--- src/rtl/decod_pkg.sv ---
// Shared constants and the reference decode function for the binary-to-one-hot decoder.
package decod_pkg;

  // Default code width and the matching number of output lines.
  localparam int DEF_IN_W  = 3;
  localparam int DEF_OUT_W = 2 ** DEF_IN_W;

  // Active-high one-hot decode of a default-width code: bit 'code' set, all others clear.
  function automatic logic [DEF_OUT_W-1:0] onehot_of(input logic [DEF_IN_W-1:0] code);
    logic [DEF_OUT_W-1:0] w_hot;
    w_hot       = '0;
    w_hot[code] = 1'b1;
    return w_hot;
  endfunction

endpackage : decod_pkg

--- src/rtl/decod_core.sv ---
// Purely combinational decoder: code + enable -> one-hot lines with polarity applied.
module decod_core
  import decod_pkg::*;
#(
  parameter  int IN_W       = DEF_IN_W,
  parameter  bit ACTIVE_LOW = 1'b0,
  localparam int OUT_W      = 2 ** IN_W
) (
  input  logic [IN_W-1:0]  i_code,
  input  logic             i_en,
  output logic [OUT_W-1:0] o_dec
);

  logic [OUT_W-1:0] w_hot;
  logic [OUT_W-1:0] w_gated;

  // The default width reuses the shared package function; other widths decode with a compare loop.
  if (IN_W == DEF_IN_W) begin : g_pkg_decode
    assign w_hot = onehot_of(i_code);
  end else begin : g_loop_decode
    // Raw active-high one-hot decode for non-default widths.
    always_comb begin
      // NOTE: every bit gets a default before the loop, so no path leaves w_hot unassigned and no latch is inferred.
      w_hot = '0;
      for (int i = 0; i < OUT_W; i++) begin
        w_hot[i] = (i_code == IN_W'(i));
      end
    end
  end

  // Gate with enable; when disabled the decode (even of an unknown code) is never selected.
  always_comb begin
    w_gated = '0;
    if (i_en) begin
      w_gated = w_hot;
    end
  end

  // Apply output polarity: active-low flips both the selected line and the idle lines.
  assign o_dec = ACTIVE_LOW ? ~w_gated : w_gated;

endmodule : decod_core

--- src/rtl/decod_3to8.sv ---
// Registered binary-to-one-hot decoder with enable; one clock of latency, glitch-free strobes.
module decod_3to8
  import decod_pkg::*;
#(
  parameter  int IN_W       = DEF_IN_W,
  parameter  bit ACTIVE_LOW = 1'b0,
  localparam int OUT_W      = 2 ** IN_W
) (
  input  logic             clk,
  input  logic             rst,
  input  logic [IN_W-1:0]  in,
  input  logic             en,
  output logic [OUT_W-1:0] d,
  output logic             valid
);

  // Pattern driven when no line is selected (reset or disabled).
  localparam logic [OUT_W-1:0] INACTIVE = ACTIVE_LOW ? {OUT_W{1'b1}} : {OUT_W{1'b0}};

  logic [OUT_W-1:0] w_dec;
  logic [OUT_W-1:0] r_d;
  logic             r_valid;

  decod_core #(
    .IN_W       (IN_W),
    .ACTIVE_LOW (ACTIVE_LOW)
  ) u_core (
    .i_code (in),
    .i_en   (en),
    .o_dec  (w_dec)
  );

  // Register the decode and its valid flag; synchronous reset wins over en and in.
  always_ff @(posedge clk) begin
    // NOTE: non-blocking assignments keep every register sampling pre-edge values, avoiding order-dependent races.
    if (rst) begin
      r_d     <= INACTIVE;
      r_valid <= 1'b0;
    end else begin
      r_d     <= w_dec;
      r_valid <= en;
    end
  end

  assign d     = r_d;
  assign valid = r_valid;

endmodule : decod_3to8

--- config.mk ---
export PLATFORM = asap7
export DESIGN_NAME = decod_3to8
export DESIGN_NICKNAME = d
export VERILOG_FILES = /design/src/rtl/decod_pkg.sv /design/src/rtl/decod_core.sv /design/src/rtl/decod_3to8.sv
export SDC_FILE = /design/constraint.sdc
export NUM_CORES = 1
export LEC_CHECK = 0
export ABC_AREA = 1
export BUFFER_PORTS_ARGS = -buffer_cell BUFx3_ASAP7_75t_R
export CAP_MARGIN = 20
export CORE_UTILIZATION = 25
export CORNER = WC
export CTS_BUF_LIST = BUFx8_ASAP7_75t_R
export DETAILED_ROUTE_END_ITERATION = 16
export PLACE_DENSITY = 0.51
export SLEW_MARGIN = 20
export SYNTH_ARGS = -nofsm -noshare
export SYNTH_HDL_FRONTEND = slang
export SYNTH_SLANG_ARGS = --single-unit
--- constraint.sdc ---
# times in ps, capacitances in fF
create_clock -name clk -period 238 [get_ports clk]
set_input_delay 11.9 -clock clk [delete_from_list [all_inputs] [get_ports clk]]
set_output_delay 11.9 -clock clk [all_outputs]
set_load 0.5 [all_outputs]
==> results of run 1 <==
[power by group through the flow]
stage | sequential [W] | combinational, W | clock, W
2_1_floorplan | 0.0000375 | 0.00000377 | 0
3_3_place_gp | 0.0000375 | 0.00000759 | 0
3_5_place_dp | 0.0000375 | 0.00000759 | 0
4_1_cts | 0.0000365 | 0.00000824 | 0.0000473
5_1_grt | 0.0000365 | 0.00000860 | 0.0000487
6_report | 0.0000365 | 0.00000815 | 0.0000465
[kinds of logic after synthesis]
group / after synthesis
flops: 9
buf+inv: 13
simple gates: 15
[registers in the layout, summed over array words and instances, names as in the netlist]
| name | flops |
|---|---|
| d | 8 |
| valid | 1 |
[synthesized netlist by cell type, drive strengths merged]
| master | instances |
|---|---|
| DFFHQN | 9 |
| NOR2 | 8 |
| INV | 13 |
| NAND3 | 2 |
| AND2 | 1 |
| NAND2 | 4 |
[worst max path at each step]
stage                    startpoint         endpoint
floorplan                       rst  d[0]$_SDFF_PP0_
global placement                rst  d[6]$_SDFF_PP0_
detailed placement              rst  d[6]$_SDFF_PP0_
CTS                 d[7]$_SDFF_PP0_             d[7]
global route        d[6]$_SDFF_PP0_             d[6]
finish              d[4]$_SDFF_PP0_             d[4]
[routing by layer]
layer  global-route usage  vias up  wire (um)
M5                 0.0269        0          8
M6                      0        0          0
M3                 0.0329       18         25
M4                 0.0212        9          9
M1                      -      139          -
M2                 0.0397      129         20
M7                      0        -          0
[cell type report]
type	instances	area share
flip-flops and latches	9	0.332
repair buffers	17	0.183
clock inverters	1	0.00554
clock buffers	3	0.0664
multi-input cells	15	0.218
inverters	13	0.0775
well taps	32	0.118
[critical path, delay by kind of cell (launching register included)]
| kind | cells | cell delay, ps |
|---|---|---|
| buffers and inverters | 2 | 41 |
| DFF | 1 | 73 |
[metrics by stage]
stage	setup WS (ps)	power, W	instance area, um2	cells
floorplan	133	0.0000412	4.96	37
global placement	101	0.0000451	7.12	83
detailed placement	101	0.0000451	7.12	83
CTS	51.9	0.0000921	7.90	90
global route	46.3	0.0000938	7.90	90
finish	53.1	0.0000912	7.90	90
[what timing repair did]
| action | 4_1_cts | 5_1_grt |
|---|---|---|
| endpoints found under the hold margin | 3 | 0 |
| setup endpoints to repair | 0 | 0 |
| hold buffers | 3 | 0 |
[cells in the final DEF (no fill, tap or decap)]
cell / count
NAND3x2: 2
INVx2: 1
NOR2x1: 8
BUFx3: 14
INVx3: 1
AND2x2: 1
DFFHQNx1: 9
BUFx8: 3
NAND2x1: 4
BUFx2: 3
INVx1: 12
==> summary.md, run 1 <==
| Metric | Value |
|---|---|
| Status | `finished clean` |
| Post-CTS setup buffers | `0` |
| Reg power frac | `0.401` |
| Final Core Density | `0.418` |
| Comb power frac | `0.089` |
| Slew Viols, Final | `0` |
| Leakage | `95.8 nW` |
| Gate Count Post-Synth | `37` |
| Critical Path Start Type | `register` |
| WL final | `64 um` |
| Clock buffer depth | `2` |
| XOR/XNOR share of the synthesized area | `0` |
| Row cnt | `16` |
| Crit path largest cell delay | `73 ps` |
| Initial DRC Count | `2` |
| PwrDens | `11,500 nW/um2` |
| Slew margin rel. | `0.841` |
| Crit share post-route | `0.777` |
| Iteration count of the initial detailed-routing pass | `2` |
| Hpwl dp | `57.1 um` |
| DRC errors left | `0` |
| Hold Path Depth | `3` |
| Post-synthesis adder-cell area fraction | `0` |
| Max Cap Viol | `0` |
| Clock tree from TritonCTS | `done` |
| Placer Congestion | `0.461` |
| Switching share of power | `0.186` |
| Hold path start | `in[2]` |
| Top cell type's share of synthesized area | `0.529` |
| # IOs | `15` |
| Hold WS | `0.00328 ps` |
| #FFs+latches synth | `9` |
| Filler Cell Count | `100` |
| Vias in the first global route | `298` |
| Remaining Overflow, GRT | `0` |
| Die width | `6.45 um` |
| Root buffer cell | `BUFx8` |
| Leading area contributor after synthesis | `DFFHQNx1` |
| Setup violators final | `0` |
| Worst min-delay path class | `input port to register` |
| Hold EP | `d[4]$_SDFF_PP0_` |
| Compound-gate portion of the synthesized area | `0` |
| Highest Clock Rate | `5410 MHz` |
| Synth cell types | `8` |
| Worst Path Required | `226 ps` |
| WP data arrival | `173 ps` |
| Register Area | `2.62 um2` |
| Ant diodes | `0` |
| RSZ-0062 raised after global routing | `no` |
| Pin count of the biggest net entering global routing | `6` |
| CP Capture Type | `primary output` |
| Synthesized cell area | `4.96 um2` |
| Clock Power Share | `0.510` |
| H-tree depth | `1` |
| Synth area leaders | `DFFHQNx1 (53%), NOR2x1 (14%), NAND3x2 (12%), INVx1 (9.7%), NAND2x1 (7.1%)` |
| Die Y | `6.45 um` |
| Via density | `3.28` |
| Fin Setup TNS | `0 ps` |
| Internal power | `0.0000741 W` |
| Core area | `18.9 um2` |
| Sw Pwr | `0.0000170 W` |
| Average wire per standard cell | `0.711 um` |
| Die area | `41.6 um2` |
| Mean post-synth cell area | `0.134 um2` |
| CP max FO | `1` |
| Inserted Clock Buffers | `3` |
| Ys Warns | `1` |
| Crit path kind | `register to primary output` |
| Post-synthesis sequential area ratio | `0.529` |
| Final ANT Viol Nets | `0` |
| Largest family of logic cells by synthesized area | `simple AND/OR/NAND/NOR gates` |
| Layout cell share with drive strength beyond 1 | `0.431` |
| Tmin final | `185 ps` |
| Crit path max-delay cell type | `DFFHQNx1` |
| First-pass GRT wire length | `112 um` |
| DR vias | `295` |
| Final Hold Viols | `0` |
| Crit-path cells | `INVx1 > BUFx3` |
| Area growth, synth to finish | `59.4%` |
| Post_cts resized | `0` |
| Initial Util | `0.262` |
| Total GRT Usage | `0.0235` |
| Clock-pin slew on the worst setup and hold paths | `16 ps` |
| Syn_nets | `43` |
| Max VDD drop | `3.07 mV` |
| Simple-gate share of the synthesized area | `0.347` |
| Port Buf Inserts | `14` |
| Area used by multi-input combinational logic | `1.72 um2` |
| Final #Nets | `65` |
| CTS sink cnt | `9` |
| Slew @ Worst Pin | `51.0 ps` |
No activity file was read; power rests on OpenSTA's default activity.
==> run 2: changes to the inputs <==
--- a/config.mk
+++ b/config.mk
@@ -12,7 +12,7 @@
 export CORNER = WC
 export CTS_BUF_LIST = BUFx8_ASAP7_75t_R
 export DETAILED_ROUTE_END_ITERATION = 16
-export PLACE_DENSITY = 0.51
+export PLACE_DENSITY = 0.52
 export SLEW_MARGIN = 20
 export SYNTH_ARGS = -nofsm -noshare
 export SYNTH_HDL_FRONTEND = slang
==> constraint.sdc (replaced) <==
# times in ps, capacitances in fF
create_clock -name clk -period 157 [get_ports clk]
set_input_delay 7.85 -clock clk [delete_from_list [all_inputs] [get_ports clk]]
set_output_delay 7.85 -clock clk [all_outputs]
set_load 0.5 [all_outputs]
==> summary.md, run 2 (synthesis results as in run 1) <==
| Metric | Value |
|---|---|
| Status | `finished, violations left (was finished clean)` |
| Violated checks | `setup timing` |
| Final ANT Viol Nets | `0 (unchanged)` |
| Highest Clock Rate | `5530 MHz` |
| Slew @ Worst Pin | `50.6 ps (was 51.0 ps)` |
| Inserted Clock Buffers | `3 (unchanged)` |
| Initial Util | `0.262 (unchanged)` |
| Slew margin rel. | `0.842 (was 0.841)` |
| # IOs | `15 (unchanged)` |
| Clock buffer depth | `2 (unchanged)` |
| Placer Congestion | `0.461 (about the same)` |
| Final Hold Viols | `0 (unchanged)` |
| Total GRT Usage | `0.0254 (was 0.0235)` |
| WP data arrival | `173 ps (about the same)` |
| Die width | `6.45 um (unchanged)` |
| Hold EP | `d[7]$_SDFF_PP0_ (was d[4]$_SDFF_PP0_)` |
| DR vias | `297 (was 295)` |
| Remaining Overflow, GRT | `0 (unchanged)` |
| Sw Pwr | `0.0000262 W (was 0.0000170 W)` |
| Final #Nets | `67 (was 65)` |
| Port Buf Inserts | `14 (unchanged)` |
| Largest register FFs | `8 (unchanged)` |
| Initial DRC Count | `2 (unchanged)` |
| Crit share post-route | `1.15` |
| Average wire per standard cell | `0.696 um (was 0.711 um)` |
| Layout cell share with drive strength beyond 1 | `0.450 (was 0.431)` |
| Die area | `41.6 um2 (unchanged)` |
| Comb power frac | `0.093 (was 0.089)` |
| M3 wire length | `24 um (was 25 um)` |
| Pin count of the biggest net entering global routing | `6 (unchanged)` |
| Root buffer cell | `BUFx8 (unchanged)` |
| Reg power frac | `0.398 (was 0.401)` |
| Hpwl dp | `54.8 um (was 57.1 um)` |
| M4 Wirelength | `11 um (was 9 um)` |
| Vias in the first global route | `315 (was 298)` |
| Wl on M2 | `19 um (was 20 um)` |
| Setup violators final | `9 (was 0)` |
| Leakage | `97.8 nW (was 95.8 nW)` |
| Most frequent cells in the layout | `BUFx3 (14), INVx1 (12), DFFHQNx1 (9), NOR2x1 (8), BUFx2 (5) (was BUFx3 (14), INVx1 (12), DFFHQNx1 (9), NOR2x1 (8), NAND2x1 (4))` |
| Via density | `3.23 (was 3.28)` |
| Iteration count of the initial detailed-routing pass | `2 (unchanged)` |
| DRC errors left | `0 (unchanged)` |
| First-pass GRT wire length | `117 um (was 112 um)` |
| Crit path max-delay cell type | `DFFHQNx1 (unchanged)` |
| Tmin final | `181 ps` |
| WL final | `64 um (unchanged)` |
| Hold path start | `in[0] (was in[2])` |
| Clock Power Share | `0.509 (was 0.510)` |
| Slew Viols, Final | `0 (unchanged)` |
| Largest delay share family, worst path | `flip-flops (unchanged)` |
| Clock-pin slew on the worst setup and hold paths | `16 ps (about the same)` |
| Critical Path Start Type | `register (unchanged)` |
| Clock tree from TritonCTS | `done (unchanged)` |
| PwrDens | `17,300 nW/um2 (was 11,500 nW/um2)` |
| Register Area | `2.62 um2 (unchanged)` |
| Switching share of power | `0.188 (was 0.186)` |
| Commonest non-fill, non-tap cell in the layout | `BUFx3 (unchanged)` |
| WP buf/inv | `2 (unchanged)` |
| Crit path kind | `register to primary output (unchanged)` |
| Max Cap Viol | `0 (unchanged)` |
| CP max FO | `1 (unchanged)` |
| Internal power | `0.000113 W (was 0.0000741 W)` |
| Hold Path Depth | `3 (unchanged)` |
| Core area | `18.9 um2 (unchanged)` |
| Area used by multi-input combinational logic | `1.72 um2 (unchanged)` |
| CTS sink cnt | `9 (unchanged)` |
| Final Worst Setup Slack | `-23.9 ps (was 53.1 ps)` |
| Area growth, synth to finish | `62.4% (was 59.4%)` |
| Ant diodes | `0 (unchanged)` |
| CP Capture Type | `primary output (unchanged)` |
| Hold WS | `0.853 ps (was 0.00328 ps)` |
| Worst Path Required | `149 ps (was 226 ps)` |
| Crit-path cells | `INVx1 > BUFx3 (unchanged)` |
| Worst min-delay path class | `input port to register (unchanged)` |
| Die Y | `6.45 um (unchanged)` |
| RSZ-0062 raised after global routing | `yes (was no)` |
| Filler Cell Count | `109 (was 100)` |
| Row cnt | `16 (unchanged)` |
| H-tree depth | `1 (unchanged)` |
| Crit path largest cell delay | `72 ps (was 73 ps)` |
| Max VDD drop | `5.19 mV (was 3.07 mV)` |
| Total power | `0.000139 W (was 0.0000912 W)` |
-- run 2: changes by cell type in the layout (fill, tap and decap cells not counted) --
cell	previous run	this run
BUFx2	3	5
-- run 2: worst max-delay path by stage --
stage | start | endpoint | slack, ps | depth (start not counted)
after floorplan | rst | d[0]$_SDFF_PP0_ | 56 | 3
after global placement | rst | d[5]$_SDFF_PP0_ | 25 | 4
after detailed placement | rst | d[5]$_SDFF_PP0_ | 24 | 4
after CTS | valid$_SDFF_PP0_ | valid | -25 | 2
after global routing | d[6]$_SDFF_PP0_ | d[6] | -32 | 2
final | d[7]$_SDFF_PP0_ | d[7] | -24 | 2
-- run 2: tightest hold or removal path: stages --
cell and delay, ps:
BUFx3 27, NAND3x2 26, NOR2x1 16
-- run 2: final cells by class --
type,count,area share
Clock inverter,1,0.00543
Tap cell,32,0.116
Inverter,13,0.0761
Clock buffer,3,0.0652
Multi-Input combinational cell,15,0.214
Timing Repair Buffer,19,0.197
Sequential cell,9,0.326
-- run 2: layer usage --
metal,GRT usage,up-vias,share of wire
M1,-,143,-
M2,0.0370,127,0.30
M3,0.0345,18,0.38
M4,0.0242,9,0.17
M5,0.0362,0,0.13
M6,0,0,0
M7,0,-,0
-- run 2: timing repair --
action,in CTS,in global routing
hold buffers,5,0
setup endpoints to repair,9,9
setup buffers,0,0
hold endpoints to repair,7,0
resized for setup,0,0
-- run 2: through the flow --
stage	setup WS [ps]	cell area (um2)	instances	setup TNS, ps	util
6_report	-23.9	8.05	92	-201	0.426
5_1_grt	-32.4	8.05	92	-254	0.426
4_1_cts	-24.8	8.05	92	-211	0.426
3_5_place_dp	23.7	7.12	83	0	0.377
3_3_place_gp	24.5	7.12	83	0	0.377
2_1_floorplan	55.8	4.96	37	0	-
-- run 2: power groups by stage --
stage	Clock, W	Combinational, W	Sequential (W)
2_1_floorplan	0	0.00000570	0.0000568
3_3_place_gp	0	0.0000114	0.0000568
3_5_place_dp	0	0.0000115	0.0000568
4_1_cts	0.0000719	0.0000131	0.0000554
5_1_grt	0.0000744	0.0000136	0.0000554
6_report	0.0000709	0.0000129	0.0000554
==> run 3: changes to the inputs <==
--- a/config.mk
+++ b/config.mk
@@ -5,14 +5,14 @@
 export SDC_FILE = /design/constraint.sdc
 export NUM_CORES = 1
 export LEC_CHECK = 0
-export ABC_AREA = 1
 export BUFFER_PORTS_ARGS = -buffer_cell BUFx3_ASAP7_75t_R
 export CAP_MARGIN = 20
 export CORE_UTILIZATION = 25
 export CORNER = WC
 export CTS_BUF_LIST = BUFx8_ASAP7_75t_R
 export DETAILED_ROUTE_END_ITERATION = 16
-export PLACE_DENSITY = 0.52
+export HOLD_SLACK_MARGIN = 12.0
+export PLACE_DENSITY = 0.53
 export SLEW_MARGIN = 20
 export SYNTH_ARGS = -nofsm -noshare
 export SYNTH_HDL_FRONTEND = slang
==> summary.md, run 3 <==
| Metric | Value |
|---|---|
| Clock tree from TritonCTS | `done (unchanged)` |
| Average wire per standard cell | `0.809 um (was 0.696 um)` |
| Mean post-synth cell area | `0.137 um2 (was 0.134 um2)` |
| WL final | `72 um (was 64 um)` |
| Slew margin rel. | `0.904 (was 0.842)` |
| Crit path largest cell delay | `72 ps (about the same)` |
| Top-count cell post-synth | `INVx1 (unchanged)` |
| Core area | `16.6 um2 (was 18.9 um2)` |
| Simple-gate share of the synthesized area | `0.253 (was 0.347)` |
| Commonest non-fill, non-tap cell in the layout | `BUFx3 (unchanged)` |
| Initial Util | `0.263 (was 0.262)` |
| Worst Path Required | `149 ps (about the same)` |
| Crit path kind | `register to primary output (unchanged)` |
| Clock-pin slew on the worst setup and hold paths | `16 ps (about the same)` |
| Slew @ Worst Pin | `30.7 ps (was 50.6 ps)` |
| Crit share post-route | `1.14 (was 1.15)` |
| RSZ-0062 raised after global routing | `yes (unchanged)` |
| Max VDD drop | `4.52 mV (was 5.19 mV)` |
| Area growth, synth to finish | `76.0% (was 62.4%)` |
| Worst min-delay path class | `input port to register (unchanged)` |
| Row cnt | `15 (was 16)` |
| #FFs+latches synth | `9 (unchanged)` |
| Main synth FF type | `DFFHQNx1 (unchanged)` |
| Hold Path Depth | `3 (unchanged)` |
| First-pass GRT wire length | `122 um (was 117 um)` |
| # IOs | `15 (unchanged)` |
| Most frequent cells in the layout | `BUFx3 (14), INVx1 (12), DFFHQNx1 (9), BUFx2 (9), AND5x1 (6) (was BUFx3 (14), INVx1 (12), DFFHQNx1 (9), NOR2x1 (8), BUFx2 (5))` |
| Leading area contributor after synthesis | `DFFHQNx1 (unchanged)` |
| Die width | `6.18 um (was 6.45 um)` |
| Commonest cells in the netlist | `INVx1 (11), DFFHQNx1 (9), AND5x1 (6) (was INVx1 (11), DFFHQNx1 (9), NOR2x1 (8))` |
| Ys Warns | `1 (unchanged)` |
| Iteration count of the initial detailed-routing pass | `1 (was 2)` |
| Ant diodes | `0 (unchanged)` |
| CTS sink cnt | `9 (unchanged)` |
| Leakage | `103 nW (was 97.8 nW)` |
| Post-synthesis sequential area ratio | `0.600 (was 0.529)` |
| Vias in the first global route | `346 (was 315)` |
| Layout cell share with drive strength beyond 1 | `0.525 (was 0.450)` |
| Top cell type's share of synthesized area | `0.600 (was 0.529)` |
| Hpwl dp | `53.8 um (was 54.8 um)` |
| Total power | `0.000137 W (was 0.000139 W)` |
| Hold EP | `d[7]$_SDFF_PP0_ (unchanged)` |
| Largest register FFs | `8 (unchanged)` |
| Post-CTS setup buffers | `0 (unchanged)` |
| Pin count of the biggest net entering global routing | `10 (was 6)` |
| Clock buffer depth | `2 (unchanged)` |
| Via density | `3.65 (was 3.23)` |
| Largest family of logic cells by synthesized area | `simple AND/OR/NAND/NOR gates (unchanged)` |
| CP Capture Type | `primary output (unchanged)` |
| Final ANT Viol Nets | `0 (unchanged)` |
| Synth cell types | `8 (unchanged)` |
| Die Y | `6.18 um (was 6.45 um)` |
| Post-synthesis adder-cell area fraction | `0 (unchanged)` |
| Remaining Overflow, GRT | `0 (unchanged)` |
| Synth area leaders | `DFFHQNx1 (60%), AND5x1 (16%), INVx1 (11%), AND4x2 (5.3%), AND2x2 (2.0%) (was DFFHQNx1 (53%), NOR2x1 (14%), NAND3x2 (12%), INVx1 (9.7%), NAND2x1 (7.1%))` |
| DR vias | `325 (was 297)` |
| Placer Congestion | `0.458 (was 0.461)` |
| Hold path start | `in[0] (unchanged)` |
| Synthesized cell area | `4.37 um2 (was 4.96 um2)` |
| Final Worst Setup Slack | `-22.7 ps (was -23.9 ps)` |
| Compound-gate portion of the synthesized area | `0 (unchanged)` |
| Port Buf Inserts | `14 (unchanged)` |
| Tmin final | `180 ps (was 181 ps)` |
| DRC errors left | `0 (unchanged)` |
| FFs w/ async S/R, synth | `0 (unchanged)` |
| Status | `finished, violations left (unchanged)` |
| Crit-path cells | `INVx1 > BUFx3 (unchanged)` |
| Post_cts resized | `0 (unchanged)` |
| Slew Viols, Final | `0 (unchanged)` |
| Highest Clock Rate | `5560 MHz (was 5530 MHz)` |
| Setup violators final | `9 (unchanged)` |
| H-tree depth | `1 (unchanged)` |
| Hold WS | `14.9 ps (was 0.853 ps)` |
| XOR/XNOR share of the synthesized area | `0 (unchanged)` |
| Syn_nets | `38 (was 43)` |
| Crit path max-delay cell type | `DFFHQNx1 (unchanged)` |
| Violated checks | `setup timing (unchanged)` |
| Inserted Clock Buffers | `3 (unchanged)` |
| Total GRT Usage | `0.0270 (was 0.0254)` |
| Final Hold Viols | `0 (unchanged)` |
| Max Cap Viol | `0 (unchanged)` |
| Fin Setup TNS | `-196 ps (was -201 ps)` |
| Critical Path Start Type | `register (unchanged)` |
| Gate Count Post-Synth | `32 (was 37)` |
| Root buffer cell | `BUFx8 (unchanged)` |
| PwrDens | `17,800 nW/um2 (was 17,300 nW/um2)` |
| CP max FO | `1 (unchanged)` |
| Final #Nets | `66 (was 67)` |
| WP data arrival | `172 ps (was 173 ps)` |
| Initial DRC Count | `0 (was 2)` |
| Die area | `38.2 um2 (was 41.6 um2)` |
-- run 3: cell types whose count changed after synthesis --
cell,delta
AND4x2,+2
AND5x1,+6
INVx2,-1
INVx4,+1
NAND2x1,-4
NAND3x2,-2
NOR2x1,-7
-- run 3: layout make-up --
type	instances	area (um2)
sequential	9	2.62
timing repair buffer	23	1.88
tap	30	0.875
fill	100	8.92
clock buffer	3	0.525
inverter	13	0.642
multi-input combinational	10	1.11
clock inverter	1	0.0437
-- run 3: worst max-delay path, delay by kind of cell (launching register included) --
kind	cells	cell delay [ps]
buffers and inverters	2	41
DFF	1	72
-- run 3: worst max-delay path by stage --
stage / startpoint / endpoint / slack [ps]
after floorplan: rst / d[2]$_SDFF_PP0_ / 50
after global placement: in[0] / d[6]$_SDFF_PP0_ / 16
after detailed placement: in[0] / d[6]$_SDFF_PP0_ / 16
after CTS: d[0]$_SDFF_PP0_ / d[0] / -25
after global routing: d[0]$_SDFF_PP0_ / d[0] / -28
final: d[0]$_SDFF_PP0_ / d[0] / -23
-- run 3: per-stage QoR --
step | instance area (um2) | cells | setup WS (ps) | util
finish | 7.70 | 89 | -22.7 | 0.463
global route | 7.70 | 89 | -28.0 | 0.463
CTS | 7.70 | 89 | -24.5 | 0.463
detailed placement | 6.47 | 76 | 15.7 | 0.389
global placement | 6.47 | 76 | 15.9 | 0.389
floorplan | 4.37 | 32 | 50.4 | -
-- run 3: cell families (layout without fill, tap and decap cells) --
| logic type | count (synthesis) | count (layout) |
|---|---|---|
| buf+inv | 13 | 40 |
| flops | 9 | 9 |
| simple gates | 10 | 10 |
-- run 3: what timing repair did --
action | in CTS | in global routing
hold buffers | 9 | 0
setup endpoints to repair | 9 | 9
endpoints found under the hold margin | 9 | 0
pin swaps | 0 | 0
-- run 3: power by group --
group          switching, W  total (W)  internal [W]  leakage, nW
Combinational    0.00000509  0.0000116    0.00000640         69.8
Clock             0.0000186  0.0000700     0.0000514         10.3
Sequential      0.000000273  0.0000554     0.0000551         23.3
-- run 3: layer usage --
metal / routed length (um) / up-vias / share of wire / track usage
M1: - / 158 / - / -
M2: 23 / 134 / 0.32 / 0.0371
M3: 28 / 23 / 0.39 / 0.0473
M4: 12 / 10 / 0.17 / 0.0246
M5: 7 / 0 / 0.097 / 0.0276
M6: 0 / 0 / 0 / 0
M7: 0 / - / 0 / 0
